[config.mk]
export PLATFORM = asap7
export DESIGN_NAME = mem_port_arbiter
export DESIGN_NICKNAME = d
export VERILOG_FILES = /design/src/rtl/mem_port_arbiter.sv
export SDC_FILE = /design/constraint.sdc
export NUM_CORES = 1
export LEC_CHECK = 0
export ABC_AREA = 1
export BUFFER_PORTS_ARGS = -buffer_cell BUFx2_ASAP7_75t_R
export CAP_MARGIN = 20
export CORE_AREA = 1.5 1.5 15.5 15.7
export CORNER = TC
export DETAILED_ROUTE_END_ITERATION = 7
export DIE_AREA = 0 0 17 17.2
export PLACE_DENSITY = 0.87
export RECOVER_POWER = 50
export SETUP_SLACK_MARGIN = 40.0
export SLEW_MARGIN = 5
export SYNTH_ARGS = -nofsm -noshare
export SYNTH_HDL_FRONTEND = slang
export SYNTH_SLANG_ARGS = --single-unit
[constraint.sdc]
# times in ps, capacitances in fF
create_clock -name clk -period 720 [get_ports clk]
set_clock_uncertainty 5 [all_clocks]
set_input_delay 180 -clock clk [delete_from_list [all_inputs] [get_ports clk]]
set_output_delay 180 -clock clk [all_outputs]
set_load 1 [all_outputs]
[src/rtl/mem_port_arbiter.sv]
// Round-robin arbiter sharing one single-ported memory between the instruction-fetch
// and load/store ports; every output is registered and each grant runs IDLE -> BUSY -> RELEASE.
module mem_port_arbiter #(
  parameter int ADDR_W  = 32,
  parameter int DATA_W  = 32,
  parameter int TIMEOUT = 16
) (
  input  logic              clk,
  input  logic              rst_n,
  input  logic              i_if_req,
  input  logic [ADDR_W-1:0] i_if_addr,
  output logic [DATA_W-1:0] o_if_rdata,
  output logic              o_if_ack,
  input  logic              i_dm_rd,
  input  logic              i_dm_wr,
  input  logic [ADDR_W-1:0] i_dm_addr,
  input  logic [DATA_W-1:0] i_dm_wdata,
  output logic [DATA_W-1:0] o_dm_rdata,
  output logic              o_dm_ack,
  output logic [ADDR_W-1:0] o_mem_addr,
  output logic              o_mem_rden,
  output logic              o_mem_wren,
  output logic [DATA_W-1:0] o_mem_wdata,
  input  logic [DATA_W-1:0] i_mem_rdata,
  input  logic              i_mem_response,
  output logic              o_err
);

  localparam int TW = $clog2(TIMEOUT + 1);

  typedef enum logic [1:0] {IDLE, BUSY, RELEASE} state_t;

  state_t            r_state, w_stateNext;
  logic              r_lastGrantDm, w_lastGrantDmNext;
  logic              r_grantDm, w_grantDmNext;
  logic [TW-1:0]     r_timer, w_timerNext;
  logic [ADDR_W-1:0] r_memAddr, w_memAddrNext;
  logic [DATA_W-1:0] r_memWdata, w_memWdataNext;
  logic              r_memRden, w_memRdenNext;
  logic              r_memWren, w_memWrenNext;
  logic [DATA_W-1:0] r_ifRdata, w_ifRdataNext;
  logic [DATA_W-1:0] r_dmRdata, w_dmRdataNext;
  logic              r_ifAck, w_ifAckNext;
  logic              r_dmAck, w_dmAckNext;
  logic              r_err, w_errNext;

  logic w_ifPend, w_dmPend, w_pickDm;

  assign w_ifPend = i_if_req;
  assign w_dmPend = i_dm_rd | i_dm_wr;
  // With both ports pending, the port that did not win last time goes first.
  assign w_pickDm = w_dmPend & (~w_ifPend | ~r_lastGrantDm);

  always_ff @(posedge clk or negedge rst_n) begin
    if (!rst_n) begin
      r_state       <= IDLE;
      r_lastGrantDm <= 1'b0;
      r_grantDm     <= 1'b0;
      r_timer       <= '0;
      r_memAddr     <= '0;
      r_memWdata    <= '0;
      r_memRden     <= 1'b0;
      r_memWren     <= 1'b0;
      r_ifRdata     <= '0;
      r_dmRdata     <= '0;
      r_ifAck       <= 1'b0;
      r_dmAck       <= 1'b0;
      r_err         <= 1'b0;
    end else begin
      r_state       <= w_stateNext;
      r_lastGrantDm <= w_lastGrantDmNext;
      r_grantDm     <= w_grantDmNext;
      r_timer       <= w_timerNext;
      r_memAddr     <= w_memAddrNext;
      r_memWdata    <= w_memWdataNext;
      r_memRden     <= w_memRdenNext;
      r_memWren     <= w_memWrenNext;
      r_ifRdata     <= w_ifRdataNext;
      r_dmRdata     <= w_dmRdataNext;
      r_ifAck       <= w_ifAckNext;
      r_dmAck       <= w_dmAckNext;
      r_err         <= w_errNext;
    end
  end

  always_comb begin
    w_stateNext       = r_state;
    w_lastGrantDmNext = r_lastGrantDm;
    w_grantDmNext     = r_grantDm;
    w_timerNext       = r_timer;
    w_memAddrNext     = r_memAddr;
    w_memWdataNext    = r_memWdata;
    w_memRdenNext     = r_memRden;
    w_memWrenNext     = r_memWren;
    w_ifRdataNext     = r_ifRdata;
    w_dmRdataNext     = r_dmRdata;
    w_ifAckNext       = 1'b0;
    w_dmAckNext       = 1'b0;
    w_errNext         = 1'b0;
    case (r_state)
      IDLE: begin
        if (w_ifPend || w_dmPend) begin
          w_grantDmNext     = w_pickDm;
          w_lastGrantDmNext = w_pickDm;
          w_timerNext       = '0;
          w_stateNext       = BUSY;
          if (w_pickDm) begin
            w_memAddrNext  = i_dm_addr;
            w_memWrenNext  = i_dm_wr;
            w_memRdenNext  = ~i_dm_wr;
            w_memWdataNext = i_dm_wr ? i_dm_wdata : '0;
          end else begin
            w_memAddrNext  = i_if_addr;
            w_memRdenNext  = 1'b1;
            w_memWrenNext  = 1'b0;
            w_memWdataNext = '0;
          end
        end
      end
      BUSY: begin
        if (i_mem_response) begin
          w_memRdenNext = 1'b0;
          w_memWrenNext = 1'b0;
          w_stateNext   = RELEASE;
          if (r_grantDm) begin
            w_dmAckNext   = 1'b1;
            w_dmRdataNext = r_memRden ? i_mem_rdata : '0;
          end else begin
            w_ifAckNext   = 1'b1;
            w_ifRdataNext = i_mem_rdata;
          end
        end else if (r_timer == TW'(TIMEOUT - 1)) begin
          // Memory never answered: abort with an error-flagged ack and zero data.
          w_memRdenNext = 1'b0;
          w_memWrenNext = 1'b0;
          w_errNext     = 1'b1;
          w_stateNext   = RELEASE;
          if (r_grantDm) begin
            w_dmAckNext   = 1'b1;
            w_dmRdataNext = '0;
          end else begin
            w_ifAckNext   = 1'b1;
            w_ifRdataNext = '0;
          end
        end else begin
          w_timerNext = r_timer + TW'(1);
        end
      end
      RELEASE: begin
        if (!i_mem_response) w_stateNext = IDLE;
      end
      default: w_stateNext = IDLE;
    endcase
  end

  assign o_if_rdata  = r_ifRdata;
  assign o_if_ack    = r_ifAck;
  assign o_dm_rdata  = r_dmRdata;
  assign o_dm_ack    = r_dmAck;
  assign o_mem_addr  = r_memAddr;
  assign o_mem_rden  = r_memRden;
  assign o_mem_wren  = r_memWren;
  assign o_mem_wdata = r_memWdata;
  assign o_err       = r_err;

endmodule
==> run metrics, run 1 <==
status finished, violations left; failing checks max-slew violations; RSZ-0062 raised after global routing no; Hold Path Sink o_if_rdata[22]; Cells after Synth roughly 800; register area around 53 µm²; M2 WL approximately 730 µm; I/O pins between 200 and 300; MaxCap Viol Count 0; combinational share of power about half; most frequent CP cell BUFx2; Main synth FF type DFFASRHQNx1; maximum vdd drop around 3800 µV; total detailed-routing wirelength around 2500 µm; length of the first detailed-routing pass in iterations 4; total chip power approximately 1.2 mW; Routability Congestion between 0.5 and 0.6; Setup crit end kind flip-flop; Setup Buffers After CTS 0; placed inst area 135 µm²; area share of the largest cell type after synthesis between 40% and 50%; minimum clock period between 500 and 600 ps; kind of critical path input port to flip-flop; post-synthesis register bit count roughly 140; CTS Buffer Depth 2; Routed Antenna Nets 0; leading cell type in the layout, fill and taps excluded BUFx2; layout cell share with drive strength beyond 1 a little over a quarter; Max stage delay on crit path around 160 ps; row cnt 52; initial core utilization a little under three fifths; P_leak about 88 nW; H-tree levels 4; largest net degree at the start of global routing 80; Area Overhead vs Synth 28.2%; Startpoint Class input port; CTS tree built; Netlist cell types 23; Slew Viols, Final about 130; Final #Nets between 1000 and 1500; Final Hold Fails 0; Switch Pwr between 0.5 and 0.6 mW; vias in the first global route between 7000 and 8000; synthesized area per cell 0.136 µm²; worst r2r src r_state[1]; root buf cell BUFx4; hold path start o_if_rdata[22]; Hold Path Class flip-flop to flip-flop; detailed-route DRC error count 0; most frequent cells in the layout 268 x BUFx2, 207 x INVx1, 141 x DFFASRHQNx1, 141 x TIEHIx1, 100 x OAI21x1; CTS Buf Count 17; asr flop ratio synth 100%; hpwl dp around 1900 µm; M4 wire len ~310 µm; Final Cell Area approximately 140 µm²; CP max-delay cell AO21x1; CTS clk-pin slew, worst paths around 16 ps; post-synth top area cell DFFASRHQNx1; vias per inst approximately 6.3; die area just under 300 µm²; Tot GR Track Use between 10% and 20%; fillers 1011; final worst-path cycle share between 70% and 80%; critical-path cell list BUFx2, NOR2x1, AO21x1, BUFx2, NAND2x1, OAI21x1; worst skew pair latency ~83 ps; Reg2Reg Depth 5; Synthesis Warnings 1; Hold Buf Count CTS 0; clock share of power between 15 and 20%; Max-slew headroom -12.3%; PortBufs about 270; hold path depth 1; sequential area share after synthesis 48.7%; Multi-input gate area between 40 and 50 µm²; pwr dens between 8000 and 9000 nW/µm²; highest clock rate 1880 MHz; mapped cell area 110 µm²; WL M3 between 1000 and 1500 µm; CTS sink count between 100 and 150; Die Span Y 17.2 µm; GR Overflow Total 0; Critical Path RT 774 ps; Switching Share 41.8%; CORE AREA ~200 µm²; R2R Setup Slk 214 ps; Reg2Reg Capture Point o_mem_addr[25]; vias 8209; wire length per cell slightly below 2 µm; Cell Int Power just over 0.7 mW; top cells by area, synth DFFASRHQNx1 49%, OAI21x1 11%, INVx1 8.3%; Diodes inserted 0; Sum Neg Setup Slack 0 ps; final setup violation count 0; Slew @ Worst Pin about 360 ps; Initial DRC Count roughly 180; CTS resizes 0; Seq pwr share approximately a third; width of the die 17 µm; CP max FO between 50 and 60; crit path DAT 585 ps; first-pass GRT wire length about 3900 µm
[synth_stat cells (all sizes together) (3+ instances only)]
cell       number
OAI21         100
BUF            55
INV           210
AND2            3
NAND3          36
AND3           32
AO21           40
NOR2           39
AO22           32
OR4            33
AOI21           4
NAND2          75
DFFASRHQN     141
[power by group through the flow]
| stage | Clock [mW] | Combinational [mW] | Sequential (mW) |
|---|---|---|---|
| after detailed placement | 0 | 0.594 | 0.416 |
| after CTS | 0.225 | 0.595 | 0.411 |
| after global placement | 0 | 0.586 | 0.414 |
| after floorplan | 0 | 0.441 | 0.408 |
| final | 0.223 | 0.594 | 0.411 |
| after global routing | 0.232 | 0.630 | 0.416 |
[stage by stage]
step / cells / util (%) / hold slack [ps] / worst slack, ps
after floorplan: 944 / - / 49.8 / 338
after detailed placement: 1268 / 68.7 / 51.7 / 183
after CTS: 1300 / 71.7 / 51.4 / 271
after global routing: 1300 / 71.7 / 53.1 / 175
after global placement: 1268 / 68.7 / 51.5 / 191
final: 1300 / 71.7 / 51.5 / 188
[registers in the layout, indices dropped and copies added (netlist names)]
| name | flops |
|---|---|
| o_mem_wren | 1 |
| o_dm_rdata | 32 |
| r_state | 2 |
| o_if_ack | 1 |
| o_mem_wdata | 32 |
| o_err | 1 |
| o_dm_ack | 1 |
| r_timer | 5 |
| o_if_rdata | 32 |
| o_mem_addr | 32 |
| r_grantDm | 1 |
| o_mem_rden | 1 |
[worst max-delay path, delay by kind of cell]
kind                   cells  cell delay (ps)
buffers and inverters      2              165
AO/OA/AOI/OAI              2              173
AND/OR/NAND/NOR            2               42
[per-layer routing]
layer  track usage [%]  vias up
M4                4.17      229
M7                   0        -
M3                19.7      609
M1                   -     3119
M5                7.08        2
M6                   0        2
M2                20.7     4248
[how the worst max path moves through the flow]
stage                   start        endpoint  slack, ps
6_report              i_dm_wr  o_mem_addr[25]        188
3_5_place_dp   i_mem_response  o_dm_rdata[15]        183
5_1_grt               i_dm_wr  o_mem_addr[13]        175
4_1_cts        i_mem_response  o_dm_rdata[15]        271
3_3_place_gp   i_mem_response  o_dm_rdata[15]        191
2_1_floorplan  i_mem_response  o_if_rdata[10]        338
[layout make-up]
type                    count  share of cell area (%)
multi-input cells         397                    30.4
inverters                 210                    6.57
clock buffers              18                    2.54
repair buffers            275                    14.3
flip-flops and latches    141                    38.0
clock inverters            14                    1.67
well taps                 104                    2.16
tie cells                 141                    4.38
[cells by family (layout without fill, tap and decap cells)]
logic type | Yosys count | count (layout) | share of synthesized area, %
AOI/OAI and AO/OA | 177 | 177 | 18.2
and+or+nand+nor | 219 | 219 | 20.6
other | 1 | 141 | 0.0399
DFF | 141 | 141 | 48.7
xor gates and xnor gates | 1 | 1 | 0.146
buffers and inverters | 265 | 517 | 12.3
Power figures use the tool's default switching activity.
==> inputs of run 2 (changes only) <==
- CORE_AREA: 1.5 1.5 15.5 15.7 -> 1.5 1.5 16 16.2
- DIE_AREA: 0 0 17 17.2 -> 0 0 17.5 17.7
- PLACE_DENSITY: 0.87 -> 0.82
- clock period: 720 -> 530 ps (I/O delays scaled with it)
==> run 2 against run 1 <==
  * The run still ends with max-slew violations unresolved
  * Combinational power increased by 35%
  * Cell count is 0.69% higher
  * Utilization shrank 4.9 points
  * Critical path type is now flip-flop to flip-flop
  * Count of clock-buffer cells in the layout is 2 higher
  * Largest power group unchanged
  * Wire length fell by 0.16%
==> run metrics, run 2 (synthesized netlist as in run 1, its figures left out) <==
Seq pwr share 33.4% (about the same); Final #Nets 1322 (+0.38%); total chip power 1.66 mW (+36%); Routability Congestion 0.558 (-0.50%); root buf cell BUFx4; PortBufs 266 (unchanged); combinational share of power 48.2% (-0.2 points); CORE AREA 211 µm² (+7.5%); detailed-route DRC error count 0 (unchanged); H-tree levels 4 (unchanged); CTS Buf Count 17 (unchanged); status finished, violations left; Tot GR Track Use 9.81% (-0.59 points); kind of critical path flip-flop to flip-flop; Hold Path Class flip-flop to flip-flop; Slew @ Worst Pin 376 ps (+16.3 ps); delay-heaviest family, CP simple AND/OR/NAND/NOR gates; M4 wire len 274 µm (-13%); failing checks max-slew violations; CTS tree built; minimum clock period between 400 and 500 ps; Setup crit end kind flip-flop; worst r2r src r_grantDm; layout cell share with drive strength beyond 1 27.0% (+0.22 points); final worst-path cycle share between 80 and 90%; Cell Int Power 0.974 mW (+36%); Sum Neg Setup Slack 0 ps (unchanged); Switch Pwr 0.691 mW (+34%); vias 8272 (+0.77%); placed inst area 136 µm² (+0.41%); Hold Buf Count CTS 0 (unchanged); initial core utilization 52.0% (-3.9 points); maximum vdd drop 4480 µV (+18%); row cnt 54 (+3.8%); Crit path depth 3 (-3); Switching Share 41.5% (-0.34 points); MaxCap Viol Count 0 (unchanged); CP max-delay cell NOR2x2; most frequent cells in the layout 270 x BUFx2, 208 x INVx1, 141 x DFFASRHQNx1, 141 x TIEHIx1, 100 x OAI21x1; Setup Buffers After CTS 0 (unchanged); CTS sink count 141 (unchanged); M2 WL 795 µm (+8.6%); worst skew pair latency 83 ps (about the same); Area Overhead vs Synth 28.5%; Diodes inserted 0 (unchanged); crit path DAT 487 ps (-98 ps); GR Overflow Total 0 (unchanged); CTS Buffer Depth 2 (unchanged); final setup margin 94.9 ps (-93.5 ps); total detailed-routing wirelength 2500 µm (-0.16%); Critical Path RT 582 ps (-191 ps); CTS clk-pin slew, worst paths 16 ps (about the same); width of the die 17.5 µm (+2.9%); final setup violation count 0 (unchanged); CP max FO 33 (-40%); critical-path cell list INVx1, NOR2x2, OAI21x1; Buf/Inv on CP 1 (-1); pwr dens 11800 nW/µm² (+35%); Max-slew headroom -17.4% (-5.1 points); worst slack, placed 112 ps (-70.5 ps); length of the first detailed-routing pass in iterations 4 (unchanged); I/O pins 267 (unchanged); Final Hold Fails 0 (unchanged); largest net degree at the start of global routing 82 (+2.5%); RSZ-0062 raised after global routing no; WL M3 1190 µm (+0.25%); R2R Setup Slk 95 ps (-119 ps); die area 310 µm² (+5.9%); CTS resizes 0 (unchanged); highest clock rate about 2300 MHz; vias per inst 6.32 (about the same); clock share of power 18.4% (+0.2 points); Setup crit start r_grantDm; vias in the first global route 7742 (-0.31%); Initial DRC Count 140 (-21%); Routed Antenna Nets 0 (unchanged); Reg2Reg Capture Point o_if_rdata[0]; Final Cell Area 141 µm² (+0.18%); Slew Viols, Final 82 (-37%); P_leak 88.6 nW (+0.81%); Max stage delay on crit path 153 ps (-6 ps); hpwl dp 1930 µm (+1.5%); Die Span Y 17.7 µm (+2.9%); crit path capture o_if_rdata[0]; leading cell type in the layout, fill and taps excluded BUFx2; wire length per cell 1.91 µm (-0.85%); Startpoint Class flip-flop; first-pass GRT wire length 3930 µm (about the same); Reg2Reg Depth 3 (-2)
## run 2: changes by cell type in the layout (fill, tap and decap cells not counted), sizes merged
cell / before / now
BUF: 293 / 300
CKINVDC: 4 / 2
## run 2: worst min-delay path by stage
stage / startpoint / endpoint / depth (start not counted)
finish: o_if_rdata[4] / o_if_rdata[4] / 1
floorplan: o_if_rdata[30] / o_if_rdata[30] / 1
global placement: o_if_rdata[25] / o_if_rdata[25] / 1
global route: o_if_rdata[18] / o_if_rdata[18] / 1
detailed placement: o_if_rdata[4] / o_if_rdata[4] / 1
CTS: o_if_rdata[4] / o_if_rdata[4] / 1
## run 2: layer usage
| metal | global-route usage, % | vias up | share of wire (%) |
|---|---|---|---|
| M2 | 19.7 | 4294 | 32 |
| M6 | 0 | 0 | 0 |
| M7 | 0 | - | 0 |
| M1 | - | 3129 | - |
| M3 | 19.3 | 617 | 48 |
| M5 | 5.71 | 2 | 9.4 |
| M4 | 3.78 | 230 | 11 |
## run 2: power by group through the flow
stage	registers, mW	clock network, mW	logic, mW
after floorplan	0.554	0	0.599
after global placement	0.562	0	0.797
after detailed placement	0.564	0	0.808
after CTS	0.558	0.308	0.811
after global routing	0.563	0.319	0.850
final	0.556	0.306	0.802
## run 2: final cells by class
class,count,area (µm²)
Clock buffer,20,3.92
Clock inverter,12,1.68
Fill cell,1109,70.1
Inverter,210,9.21
Multi-Input combinational cell,397,42.7
Sequential cell,141,53.5
Tap cell,108,3.15
Tie cell,141,6.17
Timing Repair Buffer,280,20.7
## run 2: metrics by stage
step	instances	hold WS, ps	utilization (%)
global route	1309	52.3	66.8
floorplan	944	49.8	-
detailed placement	1277	51.6	64.2
finish	1309	51.3	66.8
global placement	1277	51.4	64.2
CTS	1309	51.1	66.9
==> inputs of run 3 (changes only) <==
- clock period: 530 -> 440 ps (I/O delays scaled with it)
==> run 3 against run 2 <==
  * The run now ends clean
  * Combinational power up 22%
  * Critical path depth unchanged
  * Count of clock-buffer cells in the layout fell by 3
  * Cell count up 0.15%
  * Die area stayed put
  * Via count is 0.37% higher
  * Global-route usage is 0.12 points lower
  * Sequential power up 20%
  * Register-to-register slack lost 30 ps
  * Total power grew 21%
  * Critical path type unchanged
  * Largest cell class unchanged
  * Largest power group unchanged
==> run metrics, run 3 (synthesized netlist as in run 1, its figures left out) <==
status complete, no violations; Multi-input gate area 42.7 µm² (+0.14%); Initial DRC Count 171 (+22%); H-tree levels 4 (unchanged); Sum Neg Setup Slack 0 ps (unchanged); root buf cell BUFx4; Max-slew headroom 28.4% (+46 points); kind of critical path flip-flop to flip-flop; RSZ-0062 raised after global routing no; MaxCap Viol Count 0 (unchanged); Die Span Y 17.7 µm (unchanged); Setup crit end kind flip-flop; most frequent cells in the layout 268 x BUFx2, 207 x INVx1, 141 x DFFASRHQNx1, 141 x TIEHIx1, 100 x OAI21x1; Setup Buffers After CTS 0 (unchanged); CTS clk-pin slew, worst paths 17 ps (about the same); Slew @ Worst Pin 229 ps (-146 ps); vias 8303 (+0.37%); CTS tree built; detailed-route DRC error count 0 (unchanged); row cnt 54 (unchanged); Critical Path RT 492 ps (-91 ps); vias per inst 6.33 (+0.22%); minimum clock period 375 ps (-60.4 ps); Area Overhead vs Synth 29.0%; Tot GR Track Use 9.69% (-0.12 points); leading cell type in the layout, fill and taps excluded BUFx2; worst skew pair latency 83 ps (about the same); fillers 1153 (+4.0%); highest clock rate 2670 MHz (+16%); maximum vdd drop 4710 µV (+5.1%); placed inst area 136 µm² (+0.43%); crit path DAT 426 ps (-61 ps); CORE AREA 211 µm² (unchanged); Final #Nets 1324 (+0.15%); final setup violation count 0 (unchanged); first-pass GRT wire length 3910 µm (-0.41%); worst r2r src r_grantDm; width of the die 17.5 µm (unchanged); register area 53.5 µm² (unchanged); PortBufs 266 (unchanged); final worst-path cycle share 85.2% (+3.1 points); wire length per cell 1.90 µm (-0.59%); CTS resizes 0 (unchanged); Final Cell Area 142 µm² (+0.42%); GR Overflow Total 0 (unchanged); Slew Viols, Final 0 (-100%); CTS Buf Count 17 (unchanged); die area 310 µm² (unchanged); layout cell share with drive strength beyond 1 27.3% (+0.29 points); I/O pins 267 (unchanged); pwr dens 14200 nW/µm² (+20%); length of the first detailed-routing pass in iterations 4 (unchanged); P_leak 89.3 nW (+0.73%); Startpoint Class flip-flop; Routed Antenna Nets 0 (unchanged); Diodes inserted 0 (unchanged); Hold Path Class input port to flip-flop; total detailed-routing wirelength 2490 µm (-0.44%); CTS Buffer Depth 2 (unchanged); CTS sink count 141 (unchanged); vias in the first global route 7702 (-0.52%); hold path start i_dm_wdata[20]; CP max FO 40 (+21%); hpwl dp 1930 µm (+0.28%); initial core utilization 52.0% (unchanged); Routability Congestion 0.564 (+1.1%); Hold Buf Count CTS 0 (unchanged); largest net degree at the start of global routing 66 (-20%); Setup crit start r_grantDm; Final Hold Fails 0 (unchanged)
run 3: layout make-up:
type	count	area share (%)
Multi-Input combinational cell	397	30.2
Clock inverter	15	1.60
Timing Repair Buffer	282	15.0
Clock buffer	17	2.38
Tap cell	108	2.22
Sequential cell	141	37.8
Inverter	210	6.52
Tie cell	141	4.36
run 3: power breakdown:
group / switching [mW] / internal (mW)
Clock: 0.177 / 0.181
Sequential: 0.0768 / 0.592
Combinational: 0.591 / 0.390
run 3: final timing paths:
path | to | slack [ps] | cells past startpoint
setup / recovery | o_if_rdata[5] | 65 | 3
hold / removal | o_mem_wdata[20] | 40 | 2
setup reg to reg | o_if_rdata[5] | 65 | 3
hold reg to reg | o_if_rdata[30] | 51 | 1
max in group asynchronous | o_if_rdata[14] | 187 | 2
min in group asynchronous | o_mem_wdata[25] | 48 | 1
run 3: per-stage QoR:
step           setup WS [ps]  power [mW]  util, %  std cells  hold WS [ps]
2_1_floorplan            128        1.39        -        944          49.8
3_3_place_gp            92.2        1.65     64.5       1279          50.9
3_5_place_dp            84.5        1.67     64.5       1279          51.5
4_1_cts                  104        2.02     67.2       1311          36.8
5_1_grt                 54.6        2.09     67.1       1311          34.4
6_report                65.3        2.01     67.1       1311          39.8
run 3: critical path, stage by stage (launching register included):
cell	delay, ps
DFFASRHQNx1	65
INVx2	92
NOR2x2	132
OAI21x1	33
run 3: layer usage:
layer | track usage (%) | wire length (µm) | share of wire [%] | vias up
M3 | 18.6 | 1180 | 47 | 583
M4 | 3.91 | 278 | 11 | 224
M7 | 0 | 0 | 0 | -
M6 | 0 | 0 | 0 | 0
M1 | - | - | - | 3133
M2 | 19.8 | 792 | 32 | 4361
M5 | 5.66 | 235 | 9.4 | 2
